===== src/rtl/mips_dbg_pkg.sv =====
// Shared types and constants for the MIPS architectural-state dump engine.
// Optional checksum beat is enabled with the DUMP_CHECKSUM_EN macro.
package mips_dbg_pkg;

    typedef enum logic [2:0] {
        IDLE,
        REGS,
        MEM,
        SUM,
        DRAIN
    } dump_state_t;

    localparam logic [1:0] KIND_REG = 2'b00;
    localparam logic [1:0] KIND_MEM = 2'b01;
    localparam logic [1:0] KIND_SUM = 2'b10;

    localparam int DEF_DATA_WIDTH = 32;
    localparam int DEF_REG_DEPTH  = 32;
    localparam int DEF_DMEM_DEPTH = 32;

endpackage


===== src/rtl/dump_out_reg.sv =====
// Single-entry valid/ready output register for dump beats; holds its
// payload stable while the sink back-pressures.
module dump_out_reg
    import mips_dbg_pkg::*;
#(
    parameter int DATA_WIDTH = DEF_DATA_WIDTH,
    parameter int IDX_W      = 5
)(
    input  logic                  clk,
    input  logic                  rst_n,
    input  logic                  load,
    input  logic [DATA_WIDTH-1:0] in_data,
    input  logic [1:0]            in_kind,
    input  logic [IDX_W-1:0]      in_idx,
    input  logic                  in_last,
    input  logic                  out_ready,
    output logic                  out_valid,
    output logic [DATA_WIDTH-1:0] out_data,
    output logic [1:0]            out_kind,
    output logic [IDX_W-1:0]      out_idx,
    output logic                  out_last
);

    // A new beat may replace the current one in the same cycle it is accepted.
    always_ff @(posedge clk or negedge rst_n) begin
        if (!rst_n) begin
            out_valid <= 1'b0;
            out_data  <= '0;
            out_kind  <= KIND_REG;
            out_idx   <= '0;
            out_last  <= 1'b0;
        end else if (load) begin
            out_valid <= 1'b1;
            out_data  <= in_data;
            out_kind  <= in_kind;
            out_idx   <= in_idx;
            out_last  <= in_last;
        end else if (out_valid && out_ready) begin
            out_valid <= 1'b0;
        end
    end

endmodule


===== src/rtl/mips_state_dump.sv =====
// Architectural-state readback: stalls the CPU and streams every register
// and data-memory word. Define DUMP_CHECKSUM_EN to append a checksum beat.
module mips_state_dump
    import mips_dbg_pkg::*;
#(
    parameter int DATA_WIDTH     = DEF_DATA_WIDTH,
    parameter int REG_DEPTH      = DEF_REG_DEPTH,
    parameter int Data_MEM_DEPTH = DEF_DMEM_DEPTH,
    localparam int IDX_W = $clog2((REG_DEPTH > Data_MEM_DEPTH) ? REG_DEPTH : Data_MEM_DEPTH),
    localparam int RA_W  = $clog2(REG_DEPTH),
    localparam int DA_W  = $clog2(Data_MEM_DEPTH)
)(
    input  logic                  CLK,
    input  logic                  RST,
    input  logic                  start,
    output logic                  cpu_stall,
    output logic [RA_W-1:0]       rf_addr,
    input  logic [DATA_WIDTH-1:0] rf_rdata,
    output logic [DA_W-1:0]       dmem_addr,
    input  logic [DATA_WIDTH-1:0] dmem_rdata,
    output logic                  out_valid,
    input  logic                  out_ready,
    output logic [DATA_WIDTH-1:0] out_data,
    output logic [1:0]            out_kind,
    output logic [IDX_W-1:0]      out_idx,
    output logic                  out_last,
    output logic                  done
);

    localparam logic [IDX_W-1:0] REG_LAST = IDX_W'(REG_DEPTH - 1);
    localparam logic [IDX_W-1:0] MEM_LAST = IDX_W'(Data_MEM_DEPTH - 1);

    dump_state_t           state;
    logic [IDX_W-1:0]      idx;
    logic                  load;
    logic [DATA_WIDTH-1:0] load_data;
    logic [1:0]            load_kind;
    logic [IDX_W-1:0]      load_idx;
    logic                  load_last;
`ifdef DUMP_CHECKSUM_EN
    logic [DATA_WIDTH-1:0] sum;
`endif

    assign cpu_stall = (state != IDLE);
    assign rf_addr   = (state == REGS) ? idx[RA_W-1:0] : '0;
    assign dmem_addr = (state == MEM)  ? idx[DA_W-1:0] : '0;
    assign load      = (!out_valid || out_ready) &&
                       (state == REGS || state == MEM || state == SUM);

    // Select the payload for the next beat from whichever region is active.
    always_comb begin
        load_data = '0;
        load_kind = KIND_REG;
        load_idx  = idx;
        load_last = 1'b0;
        case (state)
            REGS: load_data = rf_rdata;
            MEM: begin
                load_data = dmem_rdata;
                load_kind = KIND_MEM;
`ifdef DUMP_CHECKSUM_EN
                load_last = 1'b0;
`else
                load_last = (idx == MEM_LAST);
`endif
            end
`ifdef DUMP_CHECKSUM_EN
            SUM: begin
                load_data = sum;
                load_kind = KIND_SUM;
                load_idx  = '0;
                load_last = 1'b1;
            end
`endif
            default: ;
        endcase
    end

    // Scan sequencer: idx advances only when a beat is actually loaded, so
    // back-pressure can never skip or repeat a word.
    always_ff @(posedge CLK or negedge RST) begin
        if (!RST) begin
            state <= IDLE;
            idx   <= '0;
            done  <= 1'b0;
`ifdef DUMP_CHECKSUM_EN
            sum   <= '0;
`endif
        end else begin
            done <= 1'b0;
            case (state)
                IDLE: begin
                    if (start && !done) begin
                        state <= REGS;
                        idx   <= '0;
`ifdef DUMP_CHECKSUM_EN
                        sum   <= '0;
`endif
                    end
                end
                REGS: begin
                    if (load) begin
`ifdef DUMP_CHECKSUM_EN
                        sum <= sum + rf_rdata;
`endif
                        if (idx == REG_LAST) begin
                            idx   <= '0;
                            state <= MEM;
                        end else begin
                            idx <= idx + 1'b1;
                        end
                    end
                end
                MEM: begin
                    if (load) begin
`ifdef DUMP_CHECKSUM_EN
                        sum <= sum + dmem_rdata;
`endif
                        if (idx == MEM_LAST) begin
                            idx   <= '0;
`ifdef DUMP_CHECKSUM_EN
                            state <= SUM;
`else
                            state <= DRAIN;
`endif
                        end else begin
                            idx <= idx + 1'b1;
                        end
                    end
                end
`ifdef DUMP_CHECKSUM_EN
                SUM: begin
                    if (load) state <= DRAIN;
                end
`endif
                DRAIN: begin
                    if (out_valid && out_ready) begin
                        done  <= 1'b1;
                        state <= IDLE;
                    end
                end
                default: state <= IDLE;
            endcase
        end
    end

    dump_out_reg #(
        .DATA_WIDTH(DATA_WIDTH),
        .IDX_W     (IDX_W)
    ) u_out (
        .clk      (CLK),
        .rst_n    (RST),
        .load     (load),
        .in_data  (load_data),
        .in_kind  (load_kind),
        .in_idx   (load_idx),
        .in_last  (load_last),
        .out_ready(out_ready),
        .out_valid(out_valid),
        .out_data (out_data),
        .out_kind (out_kind),
        .out_idx  (out_idx),
        .out_last (out_last)
    );

endmodule


===== config.mk =====
export PLATFORM = asap7
export DESIGN_NAME = mips_state_dump
export DESIGN_NICKNAME = d
export VERILOG_FILES = /design/src/rtl/mips_dbg_pkg.sv /design/src/rtl/dump_out_reg.sv /design/src/rtl/mips_state_dump.sv
export SDC_FILE = /design/constraint.sdc
export NUM_CORES = 1
export LEC_CHECK = 0
export CAP_MARGIN = 0
export CORE_MARGIN = 1
export CORE_UTILIZATION = 40
export CORNER = TC
export DETAILED_ROUTE_END_ITERATION = 10
export DONT_BUFFER_PORTS = 1
export GPL_ROUTABILITY_DRIVEN = 0
export PLACE_DENSITY_LB_ADDON = 0.05
export RECOVER_POWER = 25
export SLEW_MARGIN = 20
export SYNTH_ARGS = -nofsm -noshare
export SYNTH_HDL_FRONTEND = slang
export SYNTH_SLANG_ARGS = --single-unit

===== constraint.sdc =====
# times in ps, capacitances in fF
create_clock -name CLK -period 690 [get_ports CLK]
set_clock_uncertainty 5 [all_clocks]
set_input_delay 34.5 -clock CLK [delete_from_list [all_inputs] [get_ports CLK]]
set_output_delay 34.5 -clock CLK [all_outputs]
set_load 5 [all_outputs]

===== asap7_excerpts/config.mk =====
# Some lines of asap7/config.mk
# The design's config.mk overrides what is set with ?=.
export DONT_USE_CELLS          = *x1p*_ASAP7* *xp*_ASAP7*
export DONT_USE_CELLS          += SDF* ICG*
export MIN_ROUTING_LAYER       ?= M2
export MIN_CLK_ROUTING_LAYER   ?= M4
export MAX_ROUTING_LAYER       ?= M7

===== asap7_excerpts/tech.lef =====
# Some lines of asap7/lef/asap7_tech_1x_201209.lef
LAYER M2
  TYPE ROUTING ;
  DIRECTION HORIZONTAL ;
  WIDTH 0.018 ;
  PITCH 0.045 0.036 ;
END M2
LAYER M3
  TYPE ROUTING ;
  DIRECTION VERTICAL ;
  PITCH 0.036 ;
  WIDTH 0.018 ;
END M3
LAYER M4
  TYPE ROUTING ;
  DIRECTION HORIZONTAL ;
  PITCH 0.048 ;
  WIDTH 0.024 ;
END M4
LAYER M5
  TYPE ROUTING ;
  DIRECTION VERTICAL ;
  PITCH 0.048 ;
  WIDTH 0.024 ;
END M5
LAYER M6
  TYPE ROUTING ;
  DIRECTION HORIZONTAL ;
  PITCH 0.064 ;
  WIDTH 0.032 ;
END M6
LAYER M7
  TYPE ROUTING ;
  DIRECTION VERTICAL ;
  PITCH 0.064 ;
  WIDTH 0.032 ;
  TYPE ROUTING ;
  DIRECTION VERTICAL ;
END M7
# Some lines of asap7/lef/asap7sc7p5t_28_R_1x_220121a.lef
SITE asap7sc7p5t
  CLASS CORE ;
  SIZE 0.054 BY 0.270 ;
END asap7sc7p5t

===== asap7_excerpts/setRC.tcl =====
# Some lines of asap7/setRC.tcl
# kohm/um and fF/um, for estimates until the routed wires are extracted.
set_layer_rc -layer M2 -resistance 4.62311E-02 -capacitance 1.84542E-01
set_layer_rc -layer M3 -resistance 3.63251E-02 -capacitance 1.53955E-01
set_layer_rc -layer M4 -resistance 2.03083E-02 -capacitance 1.89434E-01
set_layer_rc -layer M5 -resistance 1.93005E-02 -capacitance 1.71593E-01
set_layer_rc -layer M6 -resistance 1.18619E-02 -capacitance 1.76146E-01
set_layer_rc -layer M7 -resistance 1.25311E-02 -capacitance 1.47030E-01
set_wire_rc -signal -resistance 3.23151E-02 -capacitance 1.73323E-01
set_wire_rc -clock -resistance 5.13971E-02 -capacitance 1.44549E-01

===== asap7_excerpts/cells.lib =====
/* Excerpt of the cell library that the flow read, with its values unchanged. Cells: for some kinds
   of gate, the type with the most instances after synthesis of run 1. Some cells of the worst setup
   path after layout of run 1 are included. Some of that path's arcs have their delay table, with
   only the index points near the path's slews and loads. The other tables are samples, cut to their
   first index points. All files have the units and conditions of the first. Everything else is left
   out. */
/* asap7/lib/NLDM/asap7sc7p5t_AO_RVT_TT_nldm_211120.lib.gz */
library (asap7sc7p5t_AO_RVT_TT_nldm_211120) {
  delay_model : table_lookup;
  capacitive_load_unit (1,ff);
  leakage_power_unit : "1pW";
  time_unit : "1ps";
  voltage_unit : "1V";
  nom_temperature : 25;
  nom_voltage : 0.7;
  operating_conditions (PVT_0P7V_25C) {
    process : 1;
    temperature : 25;
    voltage : 0.7;
  }
  power_lut_template (power_template_7x7_x1) {
    variable_1 : input_transition_time;
    variable_2 : total_output_net_capacitance;
  }
  cell (AO221x1_ASAP7_75t_R) {
    area : 0.1458;
    leakage_power () {
      value : 116.07;
    }
    pin (Y) {
      direction : output;
      function : "(A1 * A2) + (B1 * B2) + (C)";
      max_capacitance : 46.08;
      internal_power () {
        related_pin : "C";
        when : "(!A1 * !A2 * !B1 * !B2)";
        rise_power (power_template_7x7_x1) {
          index_1 ("5, 10");
          index_2 ("0.72, 1.44");
          values ( \
            "0.0990244, 0.103006", \
            "0.0966452, 0.100456" \
          );
        }
      }
    }
    pin (A1) {
      direction : input;
      capacitance : 0.47191;
    }
    pin (A2) {
      direction : input;
      capacitance : 0.437606;
    }
    pin (B1) {
      direction : input;
      capacitance : 0.517836;
    }
    pin (B2) {
      direction : input;
      capacitance : 0.484954;
    }
    pin (C) {
      direction : input;
      capacitance : 0.481658;
    }
  }
}
/* asap7/lib/NLDM/asap7sc7p5t_INVBUF_RVT_TT_nldm_220122.lib.gz */
library (asap7sc7p5t_INVBUF_RVT_TT_nldm_211120) {
  lu_table_template (delay_template_7x7_x1) {
    variable_1 : input_net_transition;
    variable_2 : total_output_net_capacitance;
  }
  cell (INVx1_ASAP7_75t_R) {
    area : 0.04374;
    leakage_power () {
      value : 51.1588;
    }
    pin (Y) {
      direction : output;
      function : "!A";
      max_capacitance : 46.08;
    }
    pin (A) {
      direction : input;
      capacitance : 0.619928;
    }
  }
  cell (INVx2_ASAP7_75t_R) {
    area : 0.05832;
    pin (Y) {
      direction : output;
      function : "!A";
      max_capacitance : 92.16;
      timing () {
        related_pin : "A";
        timing_sense : negative_unate;
        timing_type : combinational;
        cell_rise (delay_template_7x7_x1) {
          index_1 ("80, 160");
          index_2 ("1.44, 2.88");
          values ( \
            "20.0249, 27.2426", \
            "27.0267, 36.9854" \
          );
        }
      }
    }
    pin (A) {
      direction : input;
      capacitance : 1.19281;
    }
  }
}
/* asap7/lib/NLDM/asap7sc7p5t_OA_RVT_TT_nldm_211120.lib.gz */
library (asap7sc7p5t_OA_RVT_TT_nldm_211120) {
  cell (OA21x2_ASAP7_75t_R) {
    area : 0.10206;
    leakage_power () {
      value : 177.822;
    }
    pin (Y) {
      direction : output;
      function : "(A1 * B) + (A2 * B)";
      max_capacitance : 92.16;
    }
    pin (A1) {
      direction : input;
      capacitance : 0.554684;
    }
    pin (A2) {
      direction : input;
      capacitance : 0.584891;
    }
    pin (B) {
      direction : input;
      capacitance : 0.572654;
    }
  }
}
/* asap7/lib/NLDM/asap7sc7p5t_SEQ_RVT_TT_nldm_220123.lib */
library (asap7sc7p5t_SEQ_RVT_TT_nldm_220123) {
  lu_table_template (delay_template_7x7) {
    variable_1 : input_net_transition;
    variable_2 : total_output_net_capacitance;
  }
  power_lut_template (passive_power_template_7x1) {
    variable_1 : input_transition_time;
  }
  cell (DFFASRHQNx1_ASAP7_75t_R) {
    area : 0.37908;
    leakage_power () {
      value : 288.555;
    }
    pin (QN) {
      direction : output;
      function : "IQN";
      max_capacitance : 46.08;
      timing () {
        related_pin : "CLK";
        timing_sense : non_unate;
        timing_type : rising_edge;
        cell_fall (delay_template_7x7) {
          index_1 ("40, 80");
          index_2 ("2.88, 5.76, 11.52, 23.04");
          values ( \
            "77.9739, 91.4094, 113.046, 151.79", \
            "86.1947, 99.6339, 121.274, 160.028" \
          );
        }
      }
    }
    pin (CLK) {
      direction : input;
      capacitance : 0.462899;
      internal_power () {
        when : "(!D * !RESETN * !SETN * !QN)";
        rise_power (passive_power_template_7x1) {
          index_1 ("5, 10, 20");
          values ( \
            "0.267014, 0.264108, 0.259228" \
          );
        }
      }
    }
    pin (D) {
      direction : input;
      capacitance : 0.561679;
    }
    pin (RESETN) {
      direction : input;
      capacitance : 0.73979;
    }
    pin (SETN) {
      direction : input;
      capacitance : 1.07945;
    }
    ff (IQN,IQNN) {
      clear : "!SETN";
      clocked_on : "CLK";
      next_state : "!D";
      preset : "!RESETN";
    }
  }
}
/* asap7/lib/NLDM/asap7sc7p5t_SIMPLE_RVT_TT_nldm_211120.lib.gz */
library (asap7sc7p5t_SIMPLE_RVT_TT_nldm_211120) {
  lu_table_template (delay_template_7x7_x1) {
    variable_1 : input_net_transition;
    variable_2 : total_output_net_capacitance;
  }
  cell (AND2x2_ASAP7_75t_R) {
    area : 0.08748;
    pin (Y) {
      direction : output;
      function : "(A * B)";
      max_capacitance : 92.16;
      timing () {
        related_pin : "B";
        timing_sense : positive_unate;
        timing_type : combinational;
        cell_rise (delay_template_7x7_x1) {
          index_1 ("160, 320");
          index_2 ("1.44, 2.88, 5.76, 11.52");
          values ( \
            "44.7857, 48.6958, 55.1477, 66.9493", \
            "55.5272, 59.9823, 66.7524, 78.5316" \
          );
        }
      }
    }
    pin (A) {
      direction : input;
      capacitance : 0.483326;
    }
    pin (B) {
      direction : input;
      capacitance : 0.526322;
    }
  }
  cell (AND3x1_ASAP7_75t_R) {
    area : 0.08748;
    pin (Y) {
      direction : output;
      function : "(A * B * C)";
      max_capacitance : 46.08;
      timing () {
        related_pin : "A";
        timing_sense : positive_unate;
        timing_type : combinational;
        cell_rise (delay_template_7x7_x1) {
          index_1 ("20, 40, 80");
          index_2 ("11.52, 23.04");
          values ( \
            "70.9473, 116.391", \
            "75.9972, 121.454", \
            "83.1851, 128.678" \
          );
        }
      }
    }
    pin (A) {
      direction : input;
      capacitance : 0.589755;
    }
    pin (B) {
      direction : input;
      capacitance : 0.553015;
    }
    pin (C) {
      direction : input;
      capacitance : 0.55229;
    }
  }
  cell (NOR2x1_ASAP7_75t_R) {
    area : 0.08748;
    leakage_power () {
      value : 82.0628;
    }
    pin (Y) {
      direction : output;
      function : "(!A * !B)";
      max_capacitance : 46.08;
    }
    pin (A) {
      direction : input;
      capacitance : 1.00136;
    }
    pin (B) {
      direction : input;
      capacitance : 1.01718;
    }
  }
}

== The excerpt's cells in the synthesized netlist of run 1 ==
Cells by type
  DFFASRHQNx1: count 49, area 18.575 um2
  INVx1: count 46, area 2.012 um2
  OA21x2: count 33, area 3.368 um2
  AO221x1: count 25, area 3.645 um2
  NOR2x1: count 12, area 1.050 um2
  AND2x2: count 6, area 0.525 um2
  AND3x1: count 4, area 0.350 um2
  INVx2: count 3, area 0.175 um2
  types not in the excerpt (21): count 67, area 7.567 um2
  all cells: count 245, area 37.266 um2

== Worst setup path after layout of run 1, arc by arc ==
Extracted parasitics: loads include the wires, and delays are computed at the effective capacitance, not at the whole load.
Launch
  kind: register to output
  launch clock arrival: 56.2 ps
Arcs
  DFFASRHQNx1: pins CLK -> QN, edge in and out rise -> fall, wire delay to the input 0.0 ps, input slew 44.0 ps, fanout 9, output load 8.90 fF, arc delay 103.5 ps, arrival at the output 159.7 ps
  INVx2: pins A -> Y, edge in and out fall -> rise, wire delay to the input 0.4 ps, input slew 80.5 ps, fanout 3, output load 1.96 fF, arc delay 22.6 ps, arrival at the output 182.8 ps
  AND3x1: pins A -> Y, edge in and out rise -> rise, wire delay to the input 0.1 ps, input slew 26.8 ps, fanout 28, output load 19.70 fF, arc delay 103.2 ps, arrival at the output 286.1 ps
  AND2x2: pins B -> Y, edge in and out rise -> rise, wire delay to the input 1.4 ps, input slew 186.8 ps, fanout 1, output load 5.22 fF, arc delay 55.6 ps, arrival at the output 343.1 ps
At the end point
  arrival: 343.6 ps
  required time: 650.5 ps
  setup slack: 306.9 ps

==> results of run 1 <==
==> registers in the layout, summed over array words and instances, names as in the netlist <==
register / count
u_out.out_idx: 5
state: 3
idx: 5
u_out.out_kind: 1
u_out.out_valid: 1
u_out.out_data: 32
u_out.out_last: 1
done: 1
==> power by group <==
part	switching, mW	leakage (nW)	total [mW]	internal (mW)
combinational	0.207	17.9	0.360	0.153
sequential	0.0254	8.46	0.170	0.144
clock	0.0264	0.725	0.0408	0.0143
total	0.258	27.1	0.570	0.312
==> cells in the final DEF, fill, tap and decap left out, drive strengths merged <==
master	count
AO21	5
DFFASRHQN	49
OR4	1
AO221	25
AOI221	2
OA211	2
OA21	33
OR3	5
AOI21	1
OAI21	1
INV	50
TIEHI	49
AND4	4
NAND2	11
XOR2	1
AND2	7
AO22	1
AND3	4
TIELO	1
BUF	86
NOR2	12
OAI22	3
AO222	7
==> cells in the mapped netlist (2+ instances only) <==
cell type,instances
AND2x2,6
AND3x1,4
AND4x1,4
AO21x1,2
AO21x2,3
AO221x1,25
AO222x2,7
AOI221x1,2
BUFx2,6
BUFx3,7
BUFx6f,7
DFFASRHQNx1,49
INVx1,46
INVx2,3
NAND2x1,11
NOR2x1,12
OA211x2,2
OA21x2,33
OAI22x1,3
OR3x1,4
==> cells by family after synthesis <==
logic type | count (synthesis) | synth area share, %
other cells | 2 | 0.235
compound gates | 80 | 27.3
flops | 49 | 49.8
simple gates | 44 | 10.7
buf+inv | 69 | 11.4
xor+xnor | 1 | 0.469
==> critical path: stages (launching register included) <==
cell and delay, ps:
DFFASRHQNx1 104, INVx2 23, AND3x1 103, AND2x2 56
==> per-layer routing <==
metal	global-route usage (%)	routed length, µm	vias to the layer above
M3	14.7	394	207
M2	16.5	300	1546
M7	0	0	-
M4	3.07	98	88
M5	3.64	76	0
M1	-	-	1020
M6	0	0	0
==> final cells by class <==
class	instances	area [µm²]
Clock buffer	7	0.612
Clock inverter	1	0.0729
Fill cell	492	45.1
Inverter	49	2.19
Multi-Input combinational cell	125	14.3
Sequential cell	49	18.6
Tap cell	70	2.04
Tie cell	50	2.19
Timing Repair Buffer	79	5.76
==> what timing repair did <==
action | 4_1_cts | 5_1_grt
hold buffers | 75 | 4
hold endpoints to repair | 83 | 4
setup buffers | 0 | 0
==> per-stage QoR <==
stage          worst slack (ps)  instances
4_1_cts                     303        426
2_1_floorplan               445        293
3_3_place_gp                373        343
6_report                    307        430
3_5_place_dp                366        343
5_1_grt                     288        430
==> worst max path at each step <==
stage                               endpoint  slack, ps  depth (start not counted)
after floorplan                     state[0]        445                          5
after global placement     u_out.out_data[4]        373                          4
after detailed placement  u_out.out_data[18]        366                          4
after CTS                         rf_addr[3]        303                          3
after global routing              rf_addr[3]        288                          3
final                             rf_addr[3]        307                          3
==> results.toml, run 1 <==
[floorplanning]
core.rowCount = 35
die_x_um = 11.7
start_util_pct = 41.0
die_height_um = 11.7
core_area_um2 = 90.8
die_area_um2 = 136
io_pins = 121

[sta]
worstMarginPinSlew_ps = 217
fmax_ghz = 2.61
tns_ps = 0
grt_setup_unrepaired = "false"
relSlewSlack_pct = 32.1
post-route-period-util_pct = 55.5
fin_hold_ws_ps = 4.02
slew_violations = 0
hold_viol_final = 0
setup_viol = 0
layout_min_cycle_time_ps = 383

[grt]
grt_pass1_vias = 2719
grt_pass1_wl_um = 1330
grt_max_degree = 50
track_usage_pct = 7.67
grt-ovfl-total = 0

[setup_path]
r2r_start = "state[0]"
crit_required_ps = 651
critPathLaunchType = "flip-flop"
worst_setup_path_end_kind = "output pin"
reg2reg_to = "u_out.out_data[29]"
r2r_setup_slack_ps = 340
path_class = "reg -> out"
worstPathMaxFanout = 28
crit_path_start = "state[0]"
r2r_cells = 5
worstPathArrival_ps = 344

[logic_synthesis]
synth_seq_cells = 49
synth-main-ff-cell = "DFFASRHQNx1"
synth_area_um2 = 37.3
yosys.area.top_type = "DFFASRHQNx1"
netlist_instances = 245
ys_types = 29
yosysSeqAreaShare_pct = 49.8
postSynthAreaPerCell_um2 = 0.152
async_flop_share_pct = 100
synthTopCellsByArea = "DFFASRHQNx1, AO221x1, OA21x2"
synth_top_area_share_pct = 49.8
yosysWarnings = 1

[placed_design]
place_area_um2 = 39.3
numPortBuffers = 0
hpwl_um = 576

[run_status]
outcome = "finished clean"

[clocking]
clockRootBuffer = "BUFx2"
cts.sinks = 49
cts_tree = "built"
cts.htree.levels = 2
clk_pin_slew_ps = 45
cts_resized = 0
insertion_delay_ps = 56
cts_buffers = 5
cts_buffer_depth = 2

[routing]
drc = 0
routed_via_density = 6.65
dr.pass1.iters = 4
drtIter0Drc = 103
ant_nets = 0
drt-total-wl_um = 869
num_vias = 2861
routedWlPerCell_um = 2.02

[power_and_ir_drop]
leakagePower_nw = 27.1
power_per_cell_area_mw_per_mm2 = 12500
power.total_mw = 0.570
ir_drop_mv = 2.63

[final_layout]
drive_above_1_share_pct = 40.0
fin_util_pct = 50.4
area_growth_pct = 22.8
final_area_um2 = 45.8
final_nets = 427
n_antenna_cell = 0

[min_path]
hold_path_depth = 3
hold_path.class = "in -> reg"
hold_path_end = "u_out.out_data[15]"
holdCritStartpoint = "dmem_rdata[15]"

[job]
cap_violations = 0
No activity file was read; power rests on OpenSTA's default activity.
==> inputs of run 2 (changes only) <==
==> constraint.sdc (replaced) <==
# times in ps, capacitances in fF
create_clock -name CLK -period 340 [get_ports CLK]
set_clock_uncertainty 5 [all_clocks]
set_input_delay 17 -clock CLK [delete_from_list [all_inputs] [get_ports CLK]]
set_output_delay 17 -clock CLK [all_outputs]
set_load 5 [all_outputs]
==> run 2 against run 1 <==
Effect of this change:
- non-clock buffer count up 36
- final cell count is 8.1% higher
- clock power up 92%
- combinational power grew 140%
- die area is the same
- routed wire length rose by 3.6%
- hold slack better by 1.1 ps
- total power is 120% higher
- critical path type is now reg -> reg
- critical endpoint is now u_out.out_data[0]
- largest cell class unchanged
- largest power group unchanged
- highest routed layer unchanged
==> results.toml, run 2 (synthesis gave the netlist of run 1 again) <==
[setup_path]
path_buf_inv = 3
critical-path-top-delay-family = "flip-flops"
worst_setup_path_end_kind = "flip-flop"
crit_required_ps = 391
max_stage_delay_ps = 98
crit_slowest_cell = "DFFASRHQNx1"
worstPathMaxFanout = 34
worstPathArrival_ps = 369
cp_common_cell = "BUFx2"
critPathLaunchType = "flip-flop"
path_class = "reg -> reg"
critical_path.cell_chain = "INVx2, OR3x2, AO221x1, BUFx2, OA21x2, BUFx2"

[placed_design]
numPortBuffers = 0
hpwl_um = 587
post-place-ws_ps = 48.6

[sta]
setup_viol = 0
relSlewSlack_pct = 31.6
tns_ps = 0
setup_slack_ps = 22.0
worstMarginPinSlew_ps = 219
hold_viol_final = 0
slew_violations = 0
fmax_ghz = 3.14
post-route-period-util_pct = 93.5
layout_min_cycle_time_ps = 318
grt_setup_unrepaired = "false"

[floorplanning]
die_area_um2 = 136
die_height_um = 11.7
core_area_um2 = 90.8
die_x_um = 11.7
core.rowCount = 35
io_pins = 121
start_util_pct = 41.0

[final_layout]
largest_reg_flops = 32
top_regs = "u_out.out_data x32, idx x5, u_out.out_idx x5"
area_growth_pct = 30.2
final_nets = 463
seqCellArea_um2 = 18.6
multi_input_area_um2 = 14.3
largest-register = "u_out.out_data"
n_antenna_cell = 0
nFillCells = 501
mostFrequentLayoutCells = "BUFx2, DFFASRHQNx1, TIEHIx1"
drive_above_1_share_pct = 45.3
final_common_cell = "BUFx2"

[routing]
drt-total-wl_um = 900
dr.pass1.iters = 4
routed_via_density = 6.54
ant_nets = 0
num_vias = 3042
drtIter0Drc = 131
drc = 0
routedWlPerCell_um = 1.94

[clocking]
cts.sinks = 49
cts_buffer_depth = 2
cts_tree = "built"
cts_resized = 0
insertion_delay_ps = 55
clk_pin_slew_ps = 42
clockRootBuffer = "BUFx2"
cts.htree.levels = 2
cts_buffers = 5

[power_and_ir_drop]
power.total_mw = 1.28
leakagePower_nw = 30.1
power_per_cell_area_mw_per_mm2 = 26400
ir_drop_mv = 6.30

[grt]
grt_max_degree = 50
grt_pass1_wl_um = 1390
grt_pass1_vias = 2915
grt-ovfl-total = 0
track_usage_pct = 7.95

[run_status]
outcome = "finished clean"

[job]
cap_violations = 0

[min_path]
hold_path.class = "in -> reg"
[run 2: worst min-delay path: stages]
cell and delay [ps]:
AO221x1 23, BUFx2 18, OA21x2 15, BUFx2 17
[run 2: worst paths after layout]
check	depth (start not counted)	from	slack, ps	endpoint
setup / recovery	6	state[2]	22	u_out.out_data[0]
setup reg to reg	6	state[2]	22	u_out.out_data[0]
hold reg to reg	1	idx[0]	65	idx[0]
max in group asynchronous	2	RST	275	u_out.out_data[0]
min in group asynchronous	2	RST	9	u_out.out_idx[2]
hold / removal	4	dmem_rdata[18]	5	u_out.out_data[18]
[run 2: layout make-up]
cell class              instances  area share, %
clock buffers                   7           1.26
tie cells                      50           4.51
repair buffers                115           17.7
inverters                      49           4.51
multi-input cells             125           29.6
flip-flops and latches         49           38.3
well taps                      70           4.21
[run 2: metrics by stage]
step / util [%] / area (µm²) / hold WS (ps) / std cells
3_3_place_gp: 43.6 / 39.6 / -8.09 / 346
2_1_floorplan: - / 39.4 / -9.16 / 293
6_report: 53.4 / 48.5 / 5.15 / 465
3_5_place_dp: 43.6 / 39.6 / -8.24 / 346
5_1_grt: 53.4 / 48.5 / 0.317 / 465
4_1_cts: 52.4 / 47.6 / -25.5 / 454
[run 2: report_power, final]
group | leakage (nW) | internal [mW] | switching, mW
logic | 21.0 | 0.406 | 0.462
clock network | 0.648 | 0.0279 | 0.0504
registers | 8.46 | 0.293 | 0.0424
[run 2: repair_timing]
action                     in CTS  in global routing
hold buffers                  101                  8
setup endpoints to repair       0                  4
hold endpoints to repair       87                  4
setup buffers                   0                  3
[run 2: layer usage]
| layer | wire, µm | up-vias | GRT usage (%) |
|---|---|---|---|
| M4 | 114 | 87 | 3.46 |
| M7 | 0 | - | 0 |
| M6 | 0 | 0 | 0 |
| M3 | 417 | 233 | 15.5 |
| M2 | 296 | 1632 | 16.6 |
| M1 | - | 1090 | - |
| M5 | 71 | 0 | 3.55 |
==> inputs of run 3 (changes only) <==
--- a/config.mk
+++ b/config.mk
@@ -6,6 +6,8 @@
 export NUM_CORES = 1
 export LEC_CHECK = 0
 export CAP_MARGIN = 0
+export CELL_PAD_IN_SITES_DETAIL_PLACEMENT = 0
+export CELL_PAD_IN_SITES_GLOBAL_PLACEMENT = 1
 export CORE_MARGIN = 1
 export CORE_UTILIZATION = 40
 export CORNER = TC
==> run 3 against run 2 <==
Effect of this change:
- sequential cell count unchanged
- die area unchanged
- register-to-register slack got worse by 5 ps
- sequential power about the same
- sequential share of layout area decreased by 0.57 points
- critical path type unchanged
- largest cell class unchanged
==> results.toml, run 3 (synthesis gave the netlist of run 1 again) <==
[setup_path]
path_class = "reg -> reg"
worstPathArrival_ps = 373
worst_setup_path_end_kind = "flip-flop"
critPathLaunchType = "flip-flop"
cp_common_cell = "BUFx2"
max_stage_delay_ps = 100
crit_slowest_cell = "DFFASRHQNx1"
worstPathMaxFanout = 34
crit_required_ps = 391
critical_path.cell_chain = "INVx2, OR3x2, AO221x1, BUFx2, OA21x2, BUFx2"

[final_layout]
seqCellArea_um2 = 18.6
top_regs = "u_out.out_data x32, idx x5, u_out.out_idx x5"
nFillCells = 532
mostFrequentLayoutCells = "BUFx2, DFFASRHQNx1, TIEHIx1"
largest_reg_flops = 32
largest-register = "u_out.out_data"
multi_input_area_um2 = 14.3
final_nets = 468
area_growth_pct = 32.2
n_antenna_cell = 0
final_common_cell = "BUFx2"
drive_above_1_share_pct = 46.1

[routing]
drt-total-wl_um = 867
drtIter0Drc = 97
drc = 0
routedWlPerCell_um = 1.84
ant_nets = 0
dr.pass1.iters = 4
routed_via_density = 6.35
num_vias = 2989

[sta]
slew_violations = 0
hold_viol_final = 0
setup_viol = 0
relSlewSlack_pct = 33.2
setup_slack_ps = 17.3
worstMarginPinSlew_ps = 214
tns_ps = 0
layout_min_cycle_time_ps = 323
fmax_ghz = 3.10
grt_setup_unrepaired = "false"
fin_hold_ws_ps = 1.79
post-route-period-util_pct = 94.9

[job]
cap_violations = 0

[floorplanning]
die_area_um2 = 136
core.rowCount = 35
io_pins = 121
core_area_um2 = 90.8
die_height_um = 11.7
die_x_um = 11.7
start_util_pct = 41.0

[clocking]
cts.sinks = 49
clk_pin_slew_ps = 46
cts_buffers = 5
cts_tree = "built"
insertion_delay_ps = 57
clockRootBuffer = "BUFx2"
cts_resized = 0
cts_buffer_depth = 2
cts.htree.levels = 2

[power_and_ir_drop]
power_per_cell_area_mw_per_mm2 = 26500
ir_drop_mv = 6.88
leakagePower_nw = 31.1
power.total_mw = 1.30

[run_status]
outcome = "finished clean"

[grt]
grt-ovfl-total = 0
track_usage_pct = 7.45
grt_pass1_wl_um = 1310
grt_pass1_vias = 2808
grt_max_degree = 50

[min_path]
hold_path.class = "in -> reg"

[placed_design]
numPortBuffers = 0
hpwl_um = 578
post-place-ws_ps = 50.0
run 3: repair_timing:
item | 4_1_cts | 5_1_grt
setup buffers | 0 | 3
setup endpoints to repair | 0 | 3
hold buffers | 101 | 12
endpoints found under the hold margin | 87 | 8
run 3: routing by layer:
metal  GRT usage, %  vias up  wire, µm  part of all wire [%]
M1                -     1101         -                     -
M2             16.1     1591       305                    35
M3             14.5      221       393                    45
M4             2.93       76       104                    12
M5             3.09        0        64                   7.4
M6                0        0         0                     0
M7                0        -         0                     0
run 3: stage by stage:
step / cells / cell area (µm²) / util, %
final: 471 / 49.3 / 54.2
after floorplan: 293 / 39.4 / -
after global routing: 471 / 49.3 / 54.2
after detailed placement: 347 / 39.8 / 43.8
after global placement: 347 / 39.8 / 43.8
after CTS: 456 / 48.0 / 52.9
run 3: final timing paths:
path	start	to	slack (ps)	cells after the start
worst min-delay path	out_ready	done	2	4
worst max register to register	state[2]	u_out.out_data[13]	17	6
max in group asynchronous	RST	u_out.out_idx[0]	278	2
worst min register to register	idx[0]	idx[0]	65	1
worst max-delay path	state[2]	u_out.out_data[13]	17	6
min in group asynchronous	RST	u_out.out_data[1]	4	2
run 3: power breakdown:
part / switching, mW / internal [mW]
clock: 0.0534 / 0.0425
combinational: 0.462 / 0.413
sequential: 0.0395 / 0.293
run 3: worst max-delay path, delay by kind of cell, from the launching register on:
| kind | cells | cell delay, ps |
|---|---|---|
| buf+inv | 3 | 64 |
| simple gates | 1 | 75 |
| flops | 1 | 100 |
| compound gates | 2 | 63 |
run 3: layout make-up:
class | instances | share of cell area, %
Tie cell | 50 | 4.44
Clock buffer | 8 | 1.72
Sequential cell | 49 | 37.7
Timing Repair Buffer | 120 | 18.4
Inverter | 49 | 4.44
Tap cell | 70 | 4.14
Multi-Input combinational cell | 125 | 29.1
